## config.mk

```make
export PLATFORM = asap7
export DESIGN_NAME = alu_div_sequencer
export DESIGN_NICKNAME = d
export VERILOG_FILES = /design/src/rtl/alu_pkg.sv /design/src/rtl/alu_div_sequencer.sv
export SDC_FILE = /design/constraint.sdc
export NUM_CORES = 1
export LEC_CHECK = 0
export BUFFER_PORTS_ARGS = -buffer_cell BUFx2_ASAP7_75t_R
export CAP_MARGIN = 25
export CORE_ASPECT_RATIO = 1.25
export CORE_MARGIN = 1.5
export CORE_UTILIZATION = 30
export CORNER = BC
export CTS_CLUSTER_SIZE = 40
export DETAILED_ROUTE_END_ITERATION = 8
export PLACE_DENSITY_LB_ADDON = 0.3
export SKIP_CTS_REPAIR_TIMING = 1
export SLEW_MARGIN = 5
export SYNTH_ARGS = -nofsm -noshare
export SYNTH_HDL_FRONTEND = slang
export SYNTH_SLANG_ARGS = --single-unit
```

## constraint.sdc

```tcl
# times in ps, capacitances in fF
create_clock -name i_clk -period 532 [get_ports i_clk]
set_clock_uncertainty 20 [all_clocks]
set_input_delay 0 -clock i_clk [delete_from_list [all_inputs] [get_ports i_clk]]
set_output_delay 0 -clock i_clk [all_outputs]
set_load 2 [all_outputs]
```

## src/rtl/alu_pkg.sv

```systemverilog
// ============================================================================
//  Module     : alu_pkg
//  Description: Shared definitions for the EX-stage ALU and the divide
//               sequencer: ALU op-select encodings, RV32M divide op enum and
//               the divide sequencer FSM state enum.
//  Revision   : 1.0 - initial release
// ============================================================================
`default_nettype none

package alu_pkg;

    // ALU op-select encodings (match the ALU's i_alu_op decode)
    localparam logic [3:0] ALU_ADD  = 4'b0000;
    localparam logic [3:0] ALU_SUB  = 4'b0001;
    localparam logic [3:0] ALU_SLTU = 4'b0110;

    // RV32M divide/remainder selection; bit 0 = unsigned, bit 1 = remainder
    typedef enum logic [1:0] {
        DIV  = 2'b00,
        DIVU = 2'b01,
        REM  = 2'b10,
        REMU = 2'b11
    } div_op_e;

    typedef enum logic [2:0] {
        S_IDLE  = 3'd0,
        S_NEG_A = 3'd1,
        S_NEG_B = 3'd2,
        S_CMP   = 3'd3,
        S_SUB   = 3'd4,
        S_FIX   = 3'd5,
        S_DONE  = 3'd6
    } div_state_e;

endpackage : alu_pkg

`default_nettype wire

```

## src/rtl/alu_div_sequencer.sv

```systemverilog
// ============================================================================
//  Module     : alu_div_sequencer
//  Description: Multi-cycle restoring divider for DIV/DIVU/REM/REMU that
//               borrows the shared EX-stage ALU for every arithmetic step.
//               Signed operands are converted to magnitudes first, 32
//               compare/subtract iteration pairs follow, then the selected
//               result is sign-corrected.
//  Ports      : i_clk, i_reset           - clock, synchronous active-high reset
//               i_valid/o_ready          - request handshake (ready only in IDLE)
//               i_div_op, i_dividend,
//               i_divisor                - request payload
//               o_valid/i_ready, o_data  - result handshake and value
//               o_busy                   - high whenever not IDLE
//               o_alu_op_a/b, o_alu_op   - drive to the shared ALU
//               i_alu_data               - combinational ALU result
//  Revision   : 1.0 - initial release
// ============================================================================
`default_nettype none

module alu_div_sequencer
    import alu_pkg::*;
#(
    parameter int XLEN = 32
) (
    input  logic            i_clk,
    input  logic            i_reset,
    input  logic            i_valid,
    output logic            o_ready,
    input  logic [1:0]      i_div_op,
    input  logic [XLEN-1:0] i_dividend,
    input  logic [XLEN-1:0] i_divisor,
    output logic            o_valid,
    input  logic            i_ready,
    output logic [XLEN-1:0] o_data,
    output logic            o_busy,
    output logic [XLEN-1:0] o_alu_op_a,
    output logic [XLEN-1:0] o_alu_op_b,
    output logic [3:0]      o_alu_op,
    input  logic [XLEN-1:0] i_alu_data
);

    localparam logic [XLEN-1:0] c_int_min = {1'b1, {(XLEN-1){1'b0}}};

    div_state_e      r_state, w_state_next;
    div_op_e         r_op;
    logic [XLEN-1:0] r_dvd;     // dividend magnitude, shifts into quotient
    logic [XLEN-1:0] r_dsr;     // divisor magnitude
    logic [XLEN-1:0] r_rem;     // partial remainder
    logic            r_lt;      // rem_sh < dsr from the preceding CMP
    logic [4:0]      r_cnt;
    logic            r_sign_a;
    logic            r_sign_b;

    div_op_e         w_req_op;
    logic            w_req_signed;
    logic            w_req_rem;
    logic            w_accept;
    logic            w_div_zero;
    logic            w_signed_ovf;
    logic [XLEN-1:0] w_rem_sh;
    logic            w_ovf;
    logic            w_take;
    logic            w_is_rem;
    logic            w_neg;
    logic [XLEN-1:0] w_sel;

    assign w_req_op     = div_op_e'(i_div_op);
    assign w_req_signed = (w_req_op == DIV) || (w_req_op == REM);
    assign w_req_rem    = (w_req_op == REM) || (w_req_op == REMU);
    assign w_accept     = i_valid && (r_state == S_IDLE);
    assign w_div_zero   = (i_divisor == '0);
    assign w_signed_ovf = w_req_signed && (i_dividend == c_int_min) && (i_divisor == '1);

    // The remainder is conceptually 33 bits after the shift; the bit that
    // falls off the top (w_ovf) forces a subtract since rem_sh then exceeds
    // any 32-bit divisor, and the modulo-2^32 ALU difference is still exact.
    assign w_rem_sh = {r_rem[XLEN-2:0], r_dvd[XLEN-1]};
    assign w_ovf    = r_rem[XLEN-1];
    assign w_take   = w_ovf | ~r_lt;

    assign w_is_rem = (r_op == REM) || (r_op == REMU);
    assign w_sel    = w_is_rem ? r_rem : r_dvd;
    // Sign registers are zero for unsigned ops, so no op check is needed here
    assign w_neg    = w_is_rem ? r_sign_a : (r_sign_a ^ r_sign_b);

    assign o_ready = (r_state == S_IDLE);
    assign o_busy  = (r_state != S_IDLE);
    assign o_valid = (r_state == S_DONE);

    always_ff @(posedge i_clk) begin
        if (i_reset) begin
            r_state <= S_IDLE;
        end else begin
            r_state <= w_state_next;
        end
    end

    always_comb begin
        w_state_next = r_state;
        o_alu_op     = ALU_ADD;
        o_alu_op_a   = '0;
        o_alu_op_b   = '0;
        case (r_state)
            S_IDLE: begin
                if (i_valid) begin
                    w_state_next = (w_div_zero || w_signed_ovf) ? S_DONE : S_NEG_A;
                end
            end
            S_NEG_A: begin
                o_alu_op     = ALU_SUB;
                o_alu_op_b   = r_dvd;
                w_state_next = S_NEG_B;
            end
            S_NEG_B: begin
                o_alu_op     = ALU_SUB;
                o_alu_op_b   = r_dsr;
                w_state_next = S_CMP;
            end
            S_CMP: begin
                o_alu_op     = ALU_SLTU;
                o_alu_op_a   = w_rem_sh;
                o_alu_op_b   = r_dsr;
                w_state_next = S_SUB;
            end
            S_SUB: begin
                o_alu_op     = ALU_SUB;
                o_alu_op_a   = w_rem_sh;
                o_alu_op_b   = r_dsr;
                w_state_next = (r_cnt == 5'd31) ? S_FIX : S_CMP;
            end
            S_FIX: begin
                o_alu_op     = ALU_SUB;
                o_alu_op_b   = w_sel;
                w_state_next = S_DONE;
            end
            S_DONE: begin
                if (i_ready) begin
                    w_state_next = S_IDLE;
                end
            end
            default: begin
                w_state_next = S_IDLE;
            end
        endcase
    end

    always_ff @(posedge i_clk) begin
        if (i_reset) begin
            r_op     <= DIV;
            r_dvd    <= '0;
            r_dsr    <= '0;
            r_rem    <= '0;
            r_lt     <= 1'b0;
            r_cnt    <= '0;
            r_sign_a <= 1'b0;
            r_sign_b <= 1'b0;
            o_data   <= '0;
        end else begin
            case (r_state)
                S_IDLE: begin
                    if (w_accept) begin
                        r_op     <= w_req_op;
                        r_dvd    <= i_dividend;
                        r_dsr    <= i_divisor;
                        r_sign_a <= w_req_signed & i_dividend[XLEN-1];
                        r_sign_b <= w_req_signed & i_divisor[XLEN-1];
                        if (w_div_zero) begin
                            o_data <= w_req_rem ? i_dividend : '1;
                        end else if (w_signed_ovf) begin
                            o_data <= w_req_rem ? '0 : c_int_min;
                        end
                    end
                end
                S_NEG_A: begin
                    r_dvd <= r_sign_a ? i_alu_data : r_dvd;
                    r_rem <= '0;
                    r_cnt <= '0;
                end
                S_NEG_B: begin
                    r_dsr <= r_sign_b ? i_alu_data : r_dsr;
                end
                S_CMP: begin
                    r_lt <= i_alu_data[0];
                end
                S_SUB: begin
                    r_rem <= w_take ? i_alu_data : w_rem_sh;
                    r_dvd <= {r_dvd[XLEN-2:0], w_take};
                    r_cnt <= r_cnt + 5'd1;
                end
                S_FIX: begin
                    o_data <= w_neg ? i_alu_data : w_sel;
                end
                default: begin
                end
            endcase
        end
    end

endmodule : alu_div_sequencer

`default_nettype wire
```

==> impl_metrics.yaml, run 1 <==
floorplan:
  coreArea_um2: 465
  rows: 89
  ioPinCount: 205
  die_w_um: 22.4
  start_util: 0.303
  die_area_um2: 609
  die_h_um: 27.2
sta:
  setup_viol: 0
  whs_ps: -30.9
  worstMarginPinSlew_ps: 231
  slew_headroom: 0.278
  max_freq_mhz: 2400
  rsz0062_at_grt: "no"
  final.setup.tns_ps: 0
  fin_crit_ps: 417
  finalHoldViolations: 100
  final_max_slew_viol_count: 0
  fin_crit_sh: 0.784
cells_and_area:
  design_area_um2: 183
  area_delta_synth_final_pct: 30.1
  num-fill-cells: 2487
  drive_gt1_frac: 0.530
  final_nets: 1744
  diodes: 0
placement:
  placed_area_um2: 153
  place.port_buffers: 203
  dp_hpwl_um: 3450
  place.gp.congestion: 0.604
power_and_ir_drop:
  total_power_mw: 2.88
  pwr-share-seq: 0.253
  p_sw_frac: 0.380
  power_leakage_nw: 116
  vdd_drop_max_v: 0.00537
  comb_power_share: 0.548
  p_sw_mw: 1.10
  power.density_mw_per_mm2: 15800
  power_frac_clock: 0.200
  p_int_mw: 1.79
detailed_routing:
  dr_wl_m3_um: 2600
  drtIter0Drc: 335
  antenna_left: 0
  drt-wirelength-per-cell_um: 2.88
  firstDrtPassIters: 4
  avgViaCountPerCell: 7.69
  wl_m2_um: 1840
  totalWireLength_um: 5280
  drc: 0
  dr_wl_m4_um: 636
  vias: 14101
worst_hold_path:
  holdPathStages: 5
  min_to: "o_data[2]"
  hold_path_class: "input pin to register"
  hold_start: "i_dividend[2]"
setup_path:
  startpoint_type: "register"
  path_cells: "INVx1 > OR3x2 > BUFx3 > OA21x2 > OA222x2 > INVx1 > BUFx2"
  path_delay_family: "compound AO/OA/AOI/OAI gates"
  worstPathRequired_ps: 512
  critPathMaxStageDelay_ps: 65
  cp.arrival_ps: 397
  crit_path_max_fanout: 32
  r2r-start: "r_state[2]"
  crit_path_frequent_cell: "INVx1"
  r2r_slack_ps: 151
  end_kind: "primary output"
  crit_slowest_cell: "OA21x2"
  cp.buffers_inverters: 4
  rr_worst_depth: 9
  critical_path_class: "register to primary output"
  reg2reg_to: "r_dvd[0]"
logic_synthesis:
  synth.distinct_cells: 33
  synthMostInstantiatedCell: "AO21x1"
  syn_nets: 1319
  synthTopCellsByArea: "DFFHQNx1 (29%), OA211x2 (11%), AO21x1 (10%), AND2x2 (6.3%), BUFx2 (5.5%)"
  synth_commonest_cells: "AO21x1 (168), INVx1 (141), DFFHQNx1 (140)"
  ys.warnings.count: 1
  yosysTopAreaCellShare: 0.290
  ys_ff_latch: 140
  seq_area_frac_synth: 0.290
  synth_flop_cell: "DFFHQNx1"
  syn-cell-area_um2: 141
  async_flop_share: 0
  synthCells: 1217
  avgSynthCellArea_um2: 0.116
  synth_area_leader_cell: "DFFHQNx1"
global_route:
  top_usage_layer: "M2"
  grtUsageTotal: 0.0958
  grtUsagem4: 0.0395
  grt_overflow_total: 0
  grt_use_m3: 0.191
  use_m2: 0.204
  grt_pass1_wl_um: 7050
  grt_pass1_vias: 10904
  grt_max_degree: 93
clocking:
  cts_tree: "built"
  numClockSinks: 140
  clock_latency_ps: 61
  clk_path_buf_depth: 2
  cts_root_buf: "BUFx8"
  path_clk_slew_ps: 10
  numCtsBuffers: 17
  cts_max_level: 4
outcome:
  outcome: "complete, but fails checks"
  violations: "negative hold slack"
job:
  drv_cap: 0
-- area by class of cell --
cell class | instances | area (um2) | share of cell area
clock inverters | 6 | 0.496 | 0.00271
flip-flops and latches | 140 | 40.8 | 0.223
clock buffers | 26 | 7.03 | 0.0384
well taps | 178 | 5.19 | 0.0283
inverters | 143 | 6.33 | 0.0346
tie cells | 1 | 0.0437 | 0.000239
multi-input cells | 814 | 84.7 | 0.463
repair buffers | 525 | 38.5 | 0.210
-- worst max-delay path by stage --
stage	from	end	slack (ps)	cells after the start
floorplan	r_state[2]	r_dsr[0]	277	10
global placement	r_state[1]	o_data[4]	166	7
detailed placement	r_state[1]	o_data[4]	159	7
CTS	r_state[0]	o_alu_op_a[6]	121	6
global route	r_state[0]	o_alu_op_a[5]	104	6
finish	r_state[0]	o_alu_op_b[16]	115	7
-- registers in the layout, summed over array words and instances, names as in the netlist --
| name | flops |
|---|---|
| r_rem | 32 |
| r_sign_b | 1 |
| r_cnt | 5 |
| r_lt | 1 |
| r_state | 3 |
| r_dvd | 32 |
| r_op | 1 |
| o_data | 32 |
| r_dsr | 32 |
| r_sign_a | 1 |
-- per-layer routing --
layer,share of wire,vias to the layer above
M7,0,-
M6,0,2
M5,0.038,4
M4,0.12,166
M3,0.49,1110
M2,0.35,7649
M1,-,5170
-- layout by cell type (no fill, tap or decap), types with 2 or more instances in the layout --
cell	instances
OAI22x1	32
NAND2x1	75
BUFx2	512
AO221x1	32
AOI21x1	36
AND2x2	102
AND5x1	4
OR5x1	7
INVx3	6
BUFx16f	16
BUFx4f	5
OA222x2	32
BUFx3	13
OR3x2	2
OA211x2	130
INVx5	2
NAND3x1	2
OA21x2	38
OR4x1	11
INVx1	140
NOR2x1	71
AND3x1	9
OR2x2	6
DFFHQNx1	140
AO21x1	167
AND4x1	3
OR3x1	43
OAI21x1	3
BUFx12	3
-- worst min-delay path: stages --
cell	delay (ps)
BUFx2	13
INVx1	6
AO21x1	14
AOI21x1	7
OA211x2	21
-- per-stage QoR --
stage	worst slack, ps	cells	util	hold slack [ps]
after CTS	121	1524	0.346	-66.7
after floorplan	277	1217	-	-7.14
after global routing	104	1833	0.394	-31.5
after global placement	166	1492	0.329	-2.89
after detailed placement	159	1492	0.329	-2.51
final	115	1833	0.394	-30.9
-- cells by family (layout without fill, tap and decap cells) --
family	count (synthesis)	after routing	share of synthesized area
AOI/OAI and AO/OA	475	475	0.383
other	1	1	0.000311
xor gates and xnor gates	1	1	0.00114
buffers and inverters	262	700	0.109
DFF	140	140	0.290
and+or+nand+nor	338	338	0.217
-- power groups by stage --
stage	sequential (mW)	clock (mW)	combinational, mW
6_report	0.729	0.576	1.58
5_1_grt	0.736	0.592	1.64
4_1_cts	0.727	0.578	1.35
3_5_place_dp	0.738	0	1.34
3_3_place_gp	0.738	0	1.34
2_1_floorplan	0.717	0	1.14
Power figures use the tool's default switching activity.
==> run 2, diff against run 1 <==
==> constraint.sdc (replaced) <==
# times in ps, capacitances in fF
create_clock -name i_clk -period 375 [get_ports i_clk]
set_clock_uncertainty 20 [all_clocks]
set_input_delay 0 -clock i_clk [delete_from_list [all_inputs] [get_ports i_clk]]
set_output_delay 0 -clock i_clk [all_outputs]
set_load 2 [all_outputs]
==> impl_metrics.yaml, run 2 (same netlist as run 1, synthesis figures left out) <==
setup_path:
  critPathMaxStageDelay_ps: 57
  crit_path_max_fanout: 32
  startpoint_type: "register"
  path_cells: "INVx1 > OR3x2 > OA21x2 > OA222x2 > INVx1 > BUFx2"
  critical_path_class: "register to primary output"
  end_kind: "primary output"
  cp.buffers_inverters: 3
  worstPathRequired_ps: 355
  path_delay_family: "compound AO/OA/AOI/OAI gates"
  crit_path_frequent_cell: "INVx1"
  crit_slowest_cell: "OA21x2"
  cp.arrival_ps: 310
detailed_routing:
  totalWireLength_um: 5280
  avgViaCountPerCell: 7.70
  drtIter0Drc: 302
  antenna_left: 0
  firstDrtPassIters: 4
  wl_m2_um: 1940
  dr_wl_m3_um: 2540
  drt-wirelength-per-cell_um: 2.85
  vias: 14267
  dr_wl_m4_um: 605
  drc: 0
sta:
  max_freq_mhz: 3030
  finalHoldViolations: 96
  slew_headroom: 0.370
  final.setup.tns_ps: 0
  rsz0062_at_grt: "no"
  worstMarginPinSlew_ps: 202
  final_max_slew_viol_count: 0
  setup_viol: 0
  fin_crit_ps: 330
  whs_ps: -30.6
  fin_crit_sh: 0.880
global_route:
  grtUsageTotal: 0.0962
  grt_overflow_total: 0
  grt_pass1_wl_um: 7110
  grt_max_degree: 95
  grt_pass1_vias: 11099
floorplan:
  die_h_um: 27.2
  die_area_um2: 609
  rows: 89
  start_util: 0.303
  ioPinCount: 205
  die_w_um: 22.4
  coreArea_um2: 465
cells_and_area:
  drive_gt1_frac: 0.536
  diodes: 0
  final_cell_mix: "BUFx2 (514), AO21x1 (167), INVx1 (140), DFFHQNx1 (140), OA211x2 (130)"
  num-fill-cells: 2526
  final_nets: 1764
  design_area_um2: 185
  area_delta_synth_final_pct: 31.7
  seqCellArea_um2: 40.8
  multiInputGateArea_um2: 84.7
  layout_commonest_cell: "BUFx2"
clocking:
  cts_tree: "built"
  clock_latency_ps: 62
  cts_root_buf: "BUFx8"
  path_clk_slew_ps: 12
  numClockSinks: 140
  clk_path_buf_depth: 2
  cts_max_level: 4
  numCtsBuffers: 17
power_and_ir_drop:
  total_power_mw: 4.12
  power.density_mw_per_mm2: 22200
  vdd_drop_max_v: 0.00936
  power_leakage_nw: 119
outcome:
  violations: "negative hold slack"
  outcome: "complete, but fails checks"
placement:
  placed_area_um2: 155
  place.gp.congestion: 0.601
  dp_hpwl_um: 3590
  place.port_buffers: 203
worst_hold_path:
  hold_path_class: "input pin to register"
job:
  drv_cap: 0
run 2: changes by cell type in the layout (fill, tap and decap cells not counted):
| cell | previous run | this run |
|---|---|---|
| BUFx3 | 13 | 26 |
| BUFx4f | 5 | 0 |
| BUFx6f | 0 | 5 |
| BUFx12 | 3 | 5 |
| BUFx2 | 512 | 514 |
| INVx6 | 0 | 2 |
| INVx5 | 2 | 3 |
run 2: final timing paths:
| check | endpoint | cells past startpoint | slack [ps] | startpoint |
|---|---|---|---|---|
| worst max-delay path | o_alu_op_b[0] | 6 | 45 | r_state[0] |
| worst min-delay path | o_data[24] | 5 | -31 | i_dividend[24] |
| worst max register to register | r_dvd[5] | 8 | 51 | r_state[0] |
| worst min register to register | r_cnt[4] | 2 | 29 | r_cnt[4] |
run 2: layout make-up:
cell class | count | share of cell area
sequential | 140 | 0.220
inverter | 143 | 0.0341
clock inverter | 9 | 0.00448
tap | 178 | 0.0280
tie | 1 | 0.000236
multi-input combinational | 814 | 0.457
clock buffer | 23 | 0.0373
timing repair buffer | 545 | 0.218
run 2: worst register-to-register path: stages (launching register included):
cell and delay (ps):
DFFHQNx1 52, INVx1 29, OR3x2 31, BUFx3 69, NOR2x1 41, AO221x1 25
BUFx2 14, OA211x2 21, BUFx2 15
run 2: power breakdown:
part	internal (mW)	switching [mW]	leakage [nW]
Combinational	1.14	1.11	88.1
Clock	0.547	0.294	7.61
Sequential	0.858	0.177	22.8
run 2: stage by stage:
stage               hold slack (ps)  instances  utilization  worst slack [ps]
floorplan                     -7.14       1217            -               120
global placement              -2.40       1510        0.333              82.1
detailed placement            -1.49       1510        0.333              78.4
CTS                           -66.0       1542        0.350              50.7
global route                  -33.3       1853        0.399              38.1
finish                        -30.6       1853        0.399              44.9
run 2: routing by layer:
layer | vias to the layer above | track usage | share of wire
M1 | 5210 | - | -
M2 | 7734 | 0.211 | 0.37
M3 | 1154 | 0.190 | 0.48
M5 | 4 | 0.0288 | 0.036
M6 | 4 | 0 | 0
M4 | 161 | 0.0386 | 0.11
M7 | - | 0 | 0.0013
